$ cat src/rtl/accel_pkg.sv
// Shared accelerator types: lane counts, psum/pixel types and the collector state encoding.
package accel_pkg;

    localparam int unsigned PARALLEL_OFM = 2;
    localparam int unsigned PARALLEL_IFM = 2;
    localparam int unsigned PSUM_W       = 20;
    localparam int unsigned PIX_W        = 8;

    typedef logic signed [PSUM_W-1:0] psum_t;
    typedef logic signed [PIX_W-1:0]  pixel_t;

    typedef enum logic [1:0] {
        IDLE  = 2'd0,
        ACCUM = 2'd1,
        DRAIN = 2'd2
    } collector_state_e;

endpackage

$ cat src/rtl/psum_lane_accum.sv
// One output-channel lane: per-column accumulator file with overwrite/add write port and a
// quantize+saturate read port that looks at the next-state contents.
module psum_lane_accum #(
    parameter int unsigned ACC_WIDTH   = 20,
    parameter int unsigned DATA_WIDTH  = 8,
    parameter int unsigned COLS        = 3,
    parameter int unsigned QUANT_SHIFT = 4,
    parameter int unsigned COL_W       = (COLS > 1) ? $clog2(COLS) : 1
) (
    input  logic                  clk,
    input  logic                  wr_en_i,
    input  logic                  wr_first_i,
    input  logic [COL_W-1:0]      wr_col_i,
    input  logic [ACC_WIDTH-1:0]  wr_psum_i,
    input  logic [COL_W-1:0]      rd_col_i,
    output logic [DATA_WIDTH-1:0] rd_pix_c_o
);

    localparam logic signed [ACC_WIDTH-1:0] PIX_MAX = ACC_WIDTH'(2 ** (DATA_WIDTH - 1) - 1);
    localparam logic signed [ACC_WIDTH-1:0] PIX_MIN = -PIX_MAX - ACC_WIDTH'(1);

    logic [ACC_WIDTH-1:0]        acc_q [COLS];
    logic [ACC_WIDTH-1:0]        acc_d [COLS];
    logic signed [ACC_WIDTH-1:0] rd_acc;
    logic signed [ACC_WIDTH-1:0] rd_shift;

    // Pass 0 overwrites, so the file needs no reset; later passes add with natural wrap.
    always_comb begin
        acc_d = acc_q;
        if (wr_en_i) begin
            acc_d[wr_col_i] = wr_first_i ? wr_psum_i : acc_q[wr_col_i] + wr_psum_i;
        end
    end

    always_ff @(posedge clk) begin
        acc_q <= acc_d;
    end

    // Reading next-state contents lets the registered output see a same-edge final write.
    always_comb begin
        rd_acc   = acc_d[rd_col_i];
        rd_shift = rd_acc >>> QUANT_SHIFT;
        if (rd_shift > PIX_MAX) begin
            rd_pix_c_o = DATA_WIDTH'(PIX_MAX);
        end else if (rd_shift < PIX_MIN) begin
            rd_pix_c_o = DATA_WIDTH'(PIX_MIN);
        end else begin
            rd_pix_c_o = DATA_WIDTH'(rd_shift);
        end
    end

endmodule

$ cat src/rtl/psum_collector.sv
// Collects column partial sums from the PE array, accumulates them over IFM passes and
// drains the quantized OFM row over valid/ready while stalling the feeder.
module psum_collector #(
    parameter int unsigned DATA_WIDTH   = 8,
    parameter int unsigned ACC_WIDTH    = 20,
    parameter int unsigned ROW_WIDTH    = 5,
    parameter int unsigned KERNEL_WIDTH = 3,
    parameter int unsigned PARALLEL_OFM = 2,
    parameter int unsigned QUANT_SHIFT  = 4
) (
    input  logic                                    clk,
    input  logic                                    arst_n,
    input  logic                                    start,
    input  logic [7:0]                              ifm_passes,
    input  logic                                    pe_valid,
    input  logic [PARALLEL_OFM-1:0][ACC_WIDTH-1:0]  pe_psum,
    input  logic [PARALLEL_OFM-1:0]                 pofm_active,
    output logic                                    out_valid,
    input  logic                                    out_ready,
    output logic [PARALLEL_OFM-1:0][DATA_WIDTH-1:0] out_data,
    output logic                                    out_last,
    output logic                                    processing_stall,
    output logic                                    busy,
    output logic                                    done,
    output logic                                    proto_err
);

    import accel_pkg::collector_state_e;
    import accel_pkg::IDLE;
    import accel_pkg::ACCUM;
    import accel_pkg::DRAIN;

    localparam int unsigned OUT_COLS = ROW_WIDTH - KERNEL_WIDTH + 1;
    localparam int unsigned COL_W    = (OUT_COLS > 1) ? $clog2(OUT_COLS) : 1;
    localparam logic [COL_W-1:0] LAST_COL = COL_W'(OUT_COLS - 1);

    collector_state_e                        state_q, state_d;
    logic [7:0]                              pass_q, pass_d;
    logic [7:0]                              passes_q, passes_d;
    logic [COL_W-1:0]                        col_q, col_d;
    logic [COL_W-1:0]                        drain_q, drain_d;
    logic [PARALLEL_OFM-1:0]                 mask_q, mask_d;
    logic                                    valid_q, valid_d;
    logic                                    last_q, last_d;
    logic                                    stall_q, stall_d;
    logic                                    busy_q, busy_d;
    logic                                    done_q, done_d;
    logic                                    err_q, err_d;
    logic [PARALLEL_OFM-1:0][DATA_WIDTH-1:0] data_q, data_d;
    logic [PARALLEL_OFM-1:0][DATA_WIDTH-1:0] lane_pix;
    logic                                    wr_en_c;

    for (genvar l = 0; l < PARALLEL_OFM; l++) begin : g_lane
        psum_lane_accum #(
            .ACC_WIDTH  (ACC_WIDTH),
            .DATA_WIDTH (DATA_WIDTH),
            .COLS       (OUT_COLS),
            .QUANT_SHIFT(QUANT_SHIFT),
            .COL_W      (COL_W)
        ) u_lane (
            .clk       (clk),
            .wr_en_i   (wr_en_c && mask_q[l]),
            .wr_first_i(pass_q == 8'd0),
            .wr_col_i  (col_q),
            .wr_psum_i (pe_psum[l]),
            .rd_col_i  (drain_d),
            .rd_pix_c_o(lane_pix[l])
        );
    end

    // Next-state and registered-output decode.
    always_comb begin
        state_d  = state_q;
        pass_d   = pass_q;
        passes_d = passes_q;
        col_d    = col_q;
        drain_d  = drain_q;
        mask_d   = mask_q;
        done_d   = 1'b0;
        wr_en_c  = 1'b0;
        err_d    = err_q | (pe_valid && (state_q != ACCUM));

        case (state_q)
            IDLE: begin
                if (start) begin
                    state_d  = ACCUM;
                    pass_d   = 8'd0;
                    col_d    = '0;
                    drain_d  = '0;
                    passes_d = (ifm_passes == 8'd0) ? 8'd1 : ifm_passes;
                    mask_d   = pofm_active;
                end
            end
            ACCUM: begin
                if (pe_valid) begin
                    wr_en_c = 1'b1;
                    if (col_q == LAST_COL) begin
                        col_d = '0;
                        if (pass_q == passes_q - 8'd1) begin
                            state_d = DRAIN;
                            drain_d = '0;
                        end else begin
                            pass_d = pass_q + 8'd1;
                        end
                    end else begin
                        col_d = col_q + COL_W'(1);
                    end
                end
            end
            DRAIN: begin
                if (out_ready) begin
                    if (drain_q == LAST_COL) begin
                        state_d = IDLE;
                        drain_d = '0;
                        done_d  = 1'b1;
                    end else begin
                        drain_d = drain_q + COL_W'(1);
                    end
                end
            end
            default: state_d = IDLE;
        endcase

        valid_d = (state_d == DRAIN);
        stall_d = (state_d == DRAIN);
        busy_d  = (state_d != IDLE);
        last_d  = valid_d && (drain_d == LAST_COL);
        for (int l = 0; l < PARALLEL_OFM; l++) begin
            data_d[l] = (valid_d && mask_d[l]) ? lane_pix[l] : '0;
        end
    end

    always_ff @(posedge clk or negedge arst_n) begin
        if (!arst_n) begin
            state_q  <= IDLE;
            pass_q   <= '0;
            passes_q <= '0;
            col_q    <= '0;
            drain_q  <= '0;
            mask_q   <= '0;
            valid_q  <= 1'b0;
            last_q   <= 1'b0;
            stall_q  <= 1'b0;
            busy_q   <= 1'b0;
            done_q   <= 1'b0;
            err_q    <= 1'b0;
            data_q   <= '0;
        end else begin
            state_q  <= state_d;
            pass_q   <= pass_d;
            passes_q <= passes_d;
            col_q    <= col_d;
            drain_q  <= drain_d;
            mask_q   <= mask_d;
            valid_q  <= valid_d;
            last_q   <= last_d;
            stall_q  <= stall_d;
            busy_q   <= busy_d;
            done_q   <= done_d;
            err_q    <= err_d;
            data_q   <= data_d;
        end
    end

    assign out_valid        = valid_q;
    assign out_last         = last_q;
    assign out_data         = data_q;
    assign processing_stall = stall_q;
    assign busy             = busy_q;
    assign done             = done_q;
    assign proto_err        = err_q;

endmodule

$ cat config.mk
export PLATFORM = ihp-sg13g2
export DESIGN_NAME = psum_collector
export DESIGN_NICKNAME = d
export VERILOG_FILES = /design/src/rtl/accel_pkg.sv /design/src/rtl/psum_lane_accum.sv /design/src/rtl/psum_collector.sv
export SDC_FILE = /design/constraint.sdc
export NUM_CORES = 1
export LEC_CHECK = 0
export ABC_AREA = 1
export BUFFER_PORTS_ARGS = -buffer_cell sg13g2_buf_2
export CAP_MARGIN = 25
export CORE_ASPECT_RATIO = 0.8
export CORE_UTILIZATION = 59
export CTS_BUF_LIST = sg13g2_buf_8
export DETAILED_ROUTE_END_ITERATION = 8
export PLACE_DENSITY = 0.8
export SLEW_MARGIN = 20
export SYNTH_ARGS = -nofsm -noshare
export SYNTH_HDL_FRONTEND = slang
export SYNTH_SLANG_ARGS = --single-unit
$ cat constraint.sdc
create_clock -name clk -period 5.1 [get_ports clk]
set_clock_uncertainty 0.05 [all_clocks]
set_input_delay 0.765 -clock clk [delete_from_list [all_inputs] [get_ports clk]]
set_output_delay 0.765 -clock clk [all_outputs]
set_load 0.05 [all_outputs]
Word-level counts from Yosys, hierarchy flattened
Index checks and enable logic that the tools add are counted.
{"block": "op_classes", "n_eq_ne": 12, "bitwise_logic": 3, "mux": 57, "order_cmp": 7, "add_sub_neg": 6, "reduce_logical": 15}
{"op": "two-way mux 20 bit", "count": 11}
{"op": "binary-select mux 20 bit (select 2 bit)", "count": 4}
{"op": "bitwise mux 60 bit", "count": 2}
{"op": "two-way mux 60 bit", "count": 2}
{"op": "two-way mux 8 bit", "count": 11}
{"op": "adder 20 bit", "count": 2}
{"op": "demux 20 bit (select 2 bit)", "count": 1}
{"op": "two-way mux 2 bit", "count": 17}
{"op": "> comparator 16 x 8 -> 1 bit (second input constant)", "count": 2}
{"op": "less-than comparator 16 x 8 -> 1 bit (second input constant)", "count": 2}
{"op": "zero test 8 bit", "count": 2}
{"op": "case mux 8 bit (2 select lines)", "count": 1}
{"op": "case mux 2 bit (3 select lines)", "count": 2}
{"op": "== test 2 bit (second input constant)", "count": 5}
{"op": "adder 8 x 1 -> 8 bit (second input constant)", "count": 1}
{"op": "== test 8 bit", "count": 1}
{"op": "!= test 2 bit (second input constant)", "count": 4}
{"op": "subtractor 8 x 1 -> 8 bit (second input constant)", "count": 1}
{"op": "logical AND 1 bit", "count": 7}
{"op": "greater-or-equal comparator 3 bit (second input constant)", "count": 2}
{"op": "NOT 2 -> 3 bit", "count": 2}
{"op": "two-way mux 1 bit", "count": 5}
{"op": "AND reduction 5 bit", "count": 1}
{"op": "adder 2 x 1 -> 2 bit (second input constant)", "count": 2}
{"op": "9 further kinds", "count": 10}
{"block": "totals", "reg_bits": 165, "elab_cells": 119, "output_inout_bits": 22}

Longest topological paths before layout
Gate-level depths: netlist of run 1.
{"block": "logic_depth", "word_depth": 15, "mapped_depth": 37}

Cells and area by module
A second synthesis of run 1 with hierarchy kept.
{"block": "hier_totals", "cells_unflattened": 1427, "area_unflattened_um2": 18910.9}
{"module": "psum_lane_accum (g_lane[0].u_lane)", "cells_each": 601, "instances": 1, "seq_area_each_um2": 2939.3, "area_each_um2": 7605.7}
{"module": "psum_lane_accum (g_lane[1].u_lane)", "cells_each": 592, "instances": 1, "seq_area_each_um2": 2939.3, "area_each_um2": 7574.9}
{"module": "psum_collector", "cells_each": 234, "instances": 1, "seq_area_each_um2": 2155.5, "area_each_um2": 3730.4}

Worst setup path before layout of run 1
No wires, ideal clock.
{"block": "synth_timing", "kind": "input port to flip-flop", "from": "in pe_psum[21] (netlist name)", "to": "reg data_q, in the netlist out_data[10]", "path_buffers": 0, "required_time_ps": 4930, "path_slack_ps": 2270, "cell_stages": 30, "setup_time_ps": 120, "t_arrival_ps": 2659, "path_cell_list": "nor3_1 o21ai_1 nand2_2 nand2_2 nand2_2 nand2_2 nand2_2 nand3_1 nand3_1 nand3_1 nand3_1 nand2_1 nand2_1 nand2_2 nand2_1 nand2_1 nand2_1 nand2_1 xor2_1 nand2_2 nand3_1 nand3_1 nand2_1 o21ai_1 nand2_1 nor2_1 nand2_1 nand2_2 nand2_2 nor2_1"}
{"item": "start: declaration", "line_no": "psum_collector.sv:16", "rtl": "input logic [PARALLEL_OFM-1:0][ACC_WIDTH-1:0] pe_psum,"}
{"item": "end signal: assignment", "line_no": "psum_collector.sv:161", "rtl": "data_q <= data_d;"}
{"item": "end: declaration", "line_no": "psum_collector.sv:49", "rtl": "logic [PARALLEL_OFM-1:0][DATA_WIDTH-1:0] data_q, data_d;"}

==> results of run 1 <==
-- state kept, by name (all words and copies together) (netlist names) --
| register | flops |
|---|---|
| busy | 1 |
| col_q | 2 |
| done | 1 |
| drain_q | 2 |
| g_lane.u_lane.acc_q | 120 |
| mask_q | 2 |
| out_data | 16 |
| out_last | 1 |
| pass_q | 8 |
| passes_q | 8 |
| processing_stall | 1 |
| proto_err | 1 |
| state_q | 1 |
-- worst min-delay path by stage --
stage,slack (ns),from,end,cells past startpoint
final,0.23,proto_err,proto_err,1
after global routing,0.24,proto_err,proto_err,1
after CTS,0.23,proto_err,proto_err,1
after detailed placement,0.23,proto_err,proto_err,1
after global placement,0.22,proto_err,proto_err,1
after floorplan,0.21,drain_q[0],done,1
-- routing by layer --
layer	global-route usage	vias up	part of all wire
Metal3	0.187	277	0.45
Metal5	0	-	0.0016
Metal2	0.274	4412	0.50
Metal1	-	5069	-
Metal4	0.00615	7	0.047
-- logic make-up after synthesis --
logic type                share of synthesized area
xor gates and xnor gates                     0.0375
muxes                                       0.00489
buffers and inverters                        0.0675
other                                      0.000391
and+or+nand+nor                               0.344
AOI/OAI and AO/OA                             0.113
DFF                                           0.433
-- power breakdown --
group | switching, W | internal, W
Sequential | 0.000181 | 0.00246
Clock | 0.000393 | 0.000705
Combinational | 0.00183 | 0.00102
Total | 0.00240 | 0.00419
-- cell usage in the layout, fill, tap and decap left out, types with 10 or more instances in the layout --
cell      count
nand2_1     294
a21oi_1     101
buf_1        84
nor2_2       10
xnor2_1      29
o21ai_1      67
nand3_1     126
nand2_2      52
nor3_1       23
buf_8        49
buf_2        76
nor2_1      201
nand2b_1     22
xor2_1       19
nor2b_1      41
tiehi       120
dfrbpq_1    164
a22oi_1      10
inv_1       115
a221oi_1     27
-- layout make-up --
cell class | count | area, um^2
fillers | 1543 | 9360
multi-input cells | 1051 | 9270
flip-flops and latches | 164 | 8030
repair buffers | 160 | 1300
clock buffers | 49 | 1160
tie cells | 120 | 871
inverters | 115 | 640
clock inverters | 4 | 21.8
-- stage by stage --
step	worst slack [ns]	cell area (um^2)	power [W]	cells
3_3_place_gp	1.75	20100	0.00534	1610
4_1_cts	1.66	21300	0.00654	1663
3_5_place_dp	1.67	20100	0.00544	1610
6_report	1.60	21300	0.00659	1663
2_1_floorplan	2.27	19400	0.00480	1511
5_1_grt	1.25	21300	0.00702	1663
==> flow_summary.toml, run 1 <==
[run_status]
status = "finished, violations left"
violations = "max-fanout violations"

[floorplanning]
core_mm2 = 0.0306
tap_cells = 0
die_h_um = 194
io_pins = 77
die_area_mm2 = 0.0452
row_count = 41
start_util = 0.606
fp.dieW_um = 233

[final_layout]
utilization = 0.695
drive_gt1_frac = 0.116
syn2layout_area_growth_pct = 14.7
diodes = 0
nets = 1716

[detailed_routing]
wl_metal3_um = 17600
wl_metal2_um = 19200
drtPass1Iterations = 4
ant_nets = 0
drtIter0Drc = 665
wire_per_inst_um = 23.2
routed_wirelength_um = 38600
viasPerCell = 5.87
dr_wl_metal4_um = 1810
route.vias.total = 9765
route.detailed.drc = 0

[synth]
yosysMostFrequentCell = "nand2_1"
ys_warn_count = 1
synthTopCellsByCount = "nand2_1 (294), nor2_1 (201), dfrbpq_1 (164)"
synth_cell_types = 34
yosys.area.top_type = "dfrbpq_1"
postSynthAreaPerCell_um2 = 13.3
netlist.area_leader.share = 0.433
ys_ff_latch = 164
synthTopCellsByArea = "dfrbpq_1 (43%), nand2_1 (11%), nor2_1 (7.9%), nand3_1 (6.2%), a21oi_1 (4.9%)"
seq_area_frac_synth = 0.433
ys.flop_type = "dfrbpq_1"
syn_area_mm2 = 0.0186
synthCells = 1392

[global_route]
grt_pass1_vias = 9678
grt_max_degree = 17
track_usage = 0.114
grt-ovfl-total = 0
antenna_found_initial = 0
grt_pass1_wl_um = 60700

[flow_run]
drv_cap = 0

[clocking]
cts_made_buffers = 49
cts_tree = "built"
ctsResizeCount = 0
cts_max_path_buffers = 3
cts-hold-fix-buffers = 0
cts.sinks = 164
cts.clk_slew.worst_paths_ns = 0.02
cts-root-buf = "buf_8"
post-cts-setup-buffer-count = 0
htreeDepth = 5
clk-insertion-delay-late_ns = 0.31

[sta]
setup_tns_ns = 0
rsz0062_at_grt = "false"
setup_viol = 0
hold_viol_final = 0
tightestPinTransition_ns = 0.578
drv_fanout = 1
holdWs_ns = 0.228
finalCritPeriodShare = 0.686
maxSlewViolCount = 0
slew_headroom = 0.769
fmax_mhz = 286
fin_crit_ns = 3.50

[worst_setup_path]
worstPathRequired_ns = 5.23
cp_max_fo = 8
r2r_cells = 26
cpPeakStageDelay_ns = 0.45
startpoint = "passes_q[1]"
path_buf_inv = 5
cp-endpoint = "out_data[12]"
crit_arrival_ns = 3.63
r2r_setup_slack_ns = 1.60
rr_endpoint = "out_data[12]"
cp_slowest_cell = "a22oi_1"
cp.depth = 26
criticalPathCategory = "reg2reg"
cp-start-kind = "flip-flop"
timing.rr.start = "passes_q[1]"
endpoint_kind = "flip-flop"
critPathTopFamily = "simple AND/OR/NAND/NOR gates"

[placement]
hpwl_um = 30000
gp_congestion = 0.481
io_buffers = 76

[hold_path]
hp-class = "reg2reg"

[power_and_ir_drop]
power.leakage_nw = 694
p_per_area_mw_per_mm2 = 309
ir_drop_v = 0.00975
Power figures use the tool's default switching activity.
==> run 2, diff against run 1 <==
==> constraint.sdc (replaced) <==
create_clock -name clk -period 3.4 [get_ports clk]
set_clock_uncertainty 0.05 [all_clocks]
set_input_delay 0.51 -clock clk [delete_from_list [all_inputs] [get_ports clk]]
set_output_delay 0.51 -clock clk [all_outputs]
set_load 0.05 [all_outputs]
==> flow_summary.toml, run 2 (same netlist as run 1, synthesis figures left out) <==
[run_status]
status = "finished, violations left"
violations = "max-fanout violations"

[worst_setup_path]
cp_common_cell = "nand2_2"
worstPathRequired_ns = 3.53
cp.depth = 36
startpoint = "col_q[1]"
cp_slowest_cell = "dfrbpq_2"
critPathTopFamily = "simple AND/OR/NAND/NOR gates"
endpoint_kind = "flip-flop"
rr_endpoint = "out_data[6]"
timing.rr.start = "col_q[1]"
criticalPathCategory = "reg2reg"
cpPeakStageDelay_ns = 0.21
crit_arrival_ns = 3.22
r2r_cells = 36
cp-start-kind = "flip-flop"
path_buf_inv = 2
cp-endpoint = "out_data[6]"
cp_max_fo = 6
r2r_setup_slack_ns = 0.31

[floorplanning]
tap_cells = 0
die_area_mm2 = 0.0452
io_pins = 77
row_count = 41
fp.dieW_um = 233
start_util = 0.606
die_h_um = 194
core_mm2 = 0.0306

[sta]
slew_headroom = 0.775
finalCritPeriodShare = 0.909
maxSlewViolCount = 0
setup_viol = 0
hold_viol_final = 0
fmax_mhz = 323
drv_fanout = 1
tightestPinTransition_ns = 0.563
fin_crit_ns = 3.09

[final_layout]
multi_input_area_mm2 = 0.00929
nets = 1739
nFillCells = 1532
utilization = 0.703
diodes = 0
final_cell_mix = "nand2_1 (293), nor2_1 (201), dfrbpq_1 (162), nand3_1 (126), tiehi (120)"
largest_reg_flops = 120
top_register = "g_lane.u_lane.acc_q"
drive_gt1_frac = 0.122
syn2layout_area_growth_pct = 16.0
final_common_cell = "nand2_1"
regArea_mm2 = 0.00804

[flow_run]
drv_cap = 0

[clocking]
cts-hold-fix-buffers = 0
cts_made_buffers = 49
cts_tree = "built"
cts_max_path_buffers = 3
cts-root-buf = "buf_8"
clk-insertion-delay-late_ns = 0.31
htreeDepth = 5
cts.clk_slew.worst_paths_ns = 0.03
cts.sinks = 164

[detailed_routing]
route.vias.total = 9855
ant_nets = 0
wire_per_inst_um = 23.1
route.detailed.drc = 0
drtIter0Drc = 622
viasPerCell = 5.85
drtPass1Iterations = 5
routed_wirelength_um = 38900

[power_and_ir_drop]
power_w = 0.00998
p_per_area_mw_per_mm2 = 463
ir_drop_v = 0.0155
power.leakage_nw = 685

[global_route]
grt_pass1_wl_um = 61200
grt_pass1_vias = 9667
grt_max_degree = 17
antenna_found_initial = 0
track_usage = 0.115
grt-ovfl-total = 0

[placement]
hpwl_um = 30000
io_buffers = 76
gp_congestion = 0.490

[hold_path]
hp-class = "reg2reg"
[run 2: cell types whose count changed in the layout (fill, tap and decap cells not counted), sizes merged]
cell	previous run	this run
buf	209	232
[run 2: worst min path at each step]
| stage | start | endpoint | cells after the start |
|---|---|---|---|
| CTS | drain_q[0] | done | 1 |
| detailed placement | drain_q[0] | done | 1 |
| finish | proto_err | proto_err | 1 |
| floorplan | drain_q[0] | done | 1 |
| global route | proto_err | proto_err | 1 |
| global placement | proto_err | proto_err | 1 |
[run 2: power by group]
group          internal, W  switching (W)  total [W]
logic              0.00159        0.00277    0.00436
registers          0.00369       0.000266    0.00396
clock network      0.00106       0.000601    0.00166
[run 2: cell type report]
type,instances,area share
Tie cell,120,0.0404
Inverter,115,0.0299
Multi-Input combinational cell,1051,0.431
Sequential cell,164,0.373
Timing Repair Buffer,183,0.0707
Clock inverter,4,0.00101
Clock buffer,49,0.0537
[run 2: timing repair]
item | in CTS | in global routing
resized for setup | 0 | 12
setup buffers | 0 | 15
setup endpoints to repair | 0 | 14
[run 2: per-stage QoR]
step,worst slack (ns),hold slack [ns],instances,cell area (um^2),setup TNS (ns)
detailed placement,0.133,0.234,1618,20200,0
global route,-0.0184,0.260,1686,21500,-0.0403
CTS,0.114,0.239,1671,21400,0
floorplan,0.819,0.211,1511,19400,0
finish,0.308,0.245,1686,21500,0
global placement,0.232,0.223,1618,20200,0
[run 2: routing by layer]
layer | GRT usage | wire, um | share of wire
Metal5 | 0 | 120 | 0.0031
Metal4 | 0.00218 | 1790 | 0.046
Metal3 | 0.190 | 17700 | 0.46
Metal2 | 0.277 | 19300 | 0.50
==> run 3, diff against run 2 <==
--- a/config.mk
+++ b/config.mk
@@ -6,13 +6,13 @@
 export NUM_CORES = 1
 export LEC_CHECK = 0
 export ABC_AREA = 1
-export BUFFER_PORTS_ARGS = -buffer_cell sg13g2_buf_2
 export CAP_MARGIN = 25
 export CORE_ASPECT_RATIO = 0.8
-export CORE_UTILIZATION = 59
+export CORE_UTILIZATION = 60
 export CTS_BUF_LIST = sg13g2_buf_8
 export DETAILED_ROUTE_END_ITERATION = 8
-export PLACE_DENSITY = 0.8
+export DONT_BUFFER_PORTS = 1
+export PLACE_DENSITY = 0.78
 export SLEW_MARGIN = 20
 export SYNTH_ARGS = -nofsm -noshare
 export SYNTH_HDL_FRONTEND = slang
==> flow_summary.toml, run 3 (same netlist as run 1, synthesis figures left out) <==
[floorplanning]
core_mm2 = 0.0304
start_util = 0.610
row_count = 41
fp.dieW_um = 232
tap_cells = 0
io_pins = 77
die_area_mm2 = 0.0446
die_h_um = 192

[clocking]
cts-root-buf = "buf_8"
cts.clk_slew.worst_paths_ns = 0.03
cts.sinks = 164
clk-insertion-delay-late_ns = 0.31
htreeDepth = 5
cts_tree = "built"
cts-hold-fix-buffers = 0
cts_max_path_buffers = 3
cts_made_buffers = 49

[power_and_ir_drop]
ir_drop_v = 0.0134
swShare = 0.363
p_clk_frac = 0.166
switching_power_w = 0.00359
p_seq_frac = 0.402
p_int_w = 0.00630
comb_power_share = 0.432
power.leakage_nw = 706
p_per_area_mw_per_mm2 = 477

[sta]
fmax_mhz = 322
tightestPinTransition_ns = 0.434
maxSlewViolCount = 0
slew_headroom = 0.827
holdWs_ns = 0.244
hold_viol_final = 0
setup_viol = 0
drv_fanout = 1
fin_crit_ns = 3.11
finalCritPeriodShare = 0.915
rsz0062_at_grt = "true"

[placement]
hpwl_um = 29900
gp_congestion = 0.508
place_inst = 1537
io_buffers = 0

[final_layout]
top_register = "g_lane.u_lane.acc_q"
diodes = 0
nets = 1653
final_common_cell = "nand2_1"
drive_gt1_frac = 0.0806
final_cell_mix = "nand2_1 (294), nor2_1 (201), dfrbpq_1 (162), nand3_1 (126), tiehi (120)"
nFillCells = 1577
layout.cells.non_filler = 1600
largest_reg_flops = 120
syn2layout_area_growth_pct = 11.7

[detailed_routing]
ant_nets = 0
dr_wl_metal4_um = 1590
wire_per_inst_um = 23.8
drtPass1Iterations = 4
routed_wirelength_um = 38100
route.vias.total = 9531
viasPerCell = 5.96
drtIter0Drc = 514
wl_metal3_um = 17700
wl_metal2_um = 18700
route.detailed.drc = 0

[global_route]
grt_pass1_vias = 9422
gr-max-usage-layer = "Metal2"
use_metal4 = 0.00151
grt_use_metal2 = 0.272
use_metal3 = 0.194
grt_pass1_wl_um = 60200
grt-ovfl-total = 0
antenna_found_initial = 0
grt_max_degree = 45
track_usage = 0.115

[run_status]
status = "finished, violations left"
violations = "max-fanout violations"

[worst_setup_path]
cpPeakStageDelay_ns = 0.25
cp_max_fo = 7
cp_common_cell = "nor2_1"
startpoint = "passes_q[1]"
timing.critical_path.cells = "nor3_1 > inv_1 > nor2_2 > inv_1 > nor3_1 > xnor2_1 > nor2_1 > nor3_1 > nand4_1 > nor2_1 > nor3_1 > a22oi_1 > buf_1 > buf_1 > nand3_1 > nand2_1 > nand2_1 > nor2_1 > nand2_1 > nor2_1 > nand2_1 > nand2_2 > nand2_2 > nor2_1"
cp-start-kind = "flip-flop"
worstPathRequired_ns = 3.52
criticalPathCategory = "reg2reg"
crit_arrival_ns = 3.24
rr_endpoint = "out_data[10]"
r2r_cells = 24
cp_slowest_cell = "buf_1"
endpoint_kind = "flip-flop"
r2r_setup_slack_ns = 0.29
timing.rr.start = "passes_q[1]"

[hold_path]
hp-start = "drain_q[0]"
hold_end = "done"
hp-class = "reg2reg"
min_path_cells = 1

[flow_run]
drv_cap = 0
-- run 3: cell count changes in the layout (fill, tap and decap cells not counted) --
cell	before	now
buf_2	80	8
buf_1	100	89
buf_8	52	49
nand2_1	293	294
nand2_2	53	52
-- run 3: power by group through the flow --
stage	registers, W	logic, W	clock network, W
finish	0.00397	0.00427	0.00164
global route	0.00403	0.00479	0.00173
CTS	0.00397	0.00418	0.00164
detailed placement	0.00399	0.00415	0
global placement	0.00398	0.00405	0
floorplan	0.00390	0.00330	0
-- run 3: routing by layer --
metal | part of all wire | vias up
Metal2 | 0.49 | 4301
Metal4 | 0.042 | 5
Metal1 | - | 4935
Metal5 | 0.0013 | -
Metal3 | 0.47 | 290
-- run 3: how the worst max path moves through the flow --
stage,to,slack (ns),cells past startpoint
after floorplan,out_data[0],0.82,35
after global placement,out_data[11],0.27,27
after detailed placement,out_data[10],0.18,27
after CTS,out_data[10],0.18,27
after global routing,out_data[10],-0.03,34
final,out_data[10],0.29,24
-- run 3: stage by stage --
| stage | worst slack [ns] | setup TNS, ns | cell area [um^2] | utilization | power [W] |
|---|---|---|---|---|---|
| 6_report | 0.290 | 0 | 20700 | 0.681 | 0.00988 |
| 5_1_grt | -0.0289 | -0.174 | 20700 | 0.681 | 0.0105 |
| 2_1_floorplan | 0.819 | 0 | 19400 | - | 0.00719 |
| 4_1_cts | 0.175 | 0 | 20600 | 0.678 | 0.00980 |
| 3_5_place_dp | 0.183 | 0 | 19500 | 0.639 | 0.00814 |
| 3_3_place_gp | 0.269 | 0 | 19500 | 0.639 | 0.00802 |
-- run 3: critical path: cells and delay by family (launching register included) --
kind	cells	cell delay, ns
flops	1	0.20
buf+inv	4	0.62
compound gates	1	0.19
xor+xnor	1	0.14
simple gates	18	1.78
-- run 3: cell type report --
| cell class | instances | area (um^2) | share of cell area |
|---|---|---|---|
| repair buffers | 97 | 719 | 0.0347 |
| flip-flops and latches | 164 | 8040 | 0.388 |
| multi-input cells | 1051 | 9280 | 0.448 |
| tie cells | 120 | 871 | 0.0420 |
| clock buffers | 49 | 1160 | 0.0557 |
| clock inverters | 4 | 21.8 | 0.00105 |
| inverters | 115 | 644 | 0.0311 |
-- run 3: repair_timing --
| item | 4_1_cts | 5_1_grt |
|---|---|---|
| setup buffers | 0 | 10 |
| endpoints found under the setup margin | 0 | 14 |
| hold endpoints to repair | 0 | 0 |
| resized for setup | 0 | 10 |
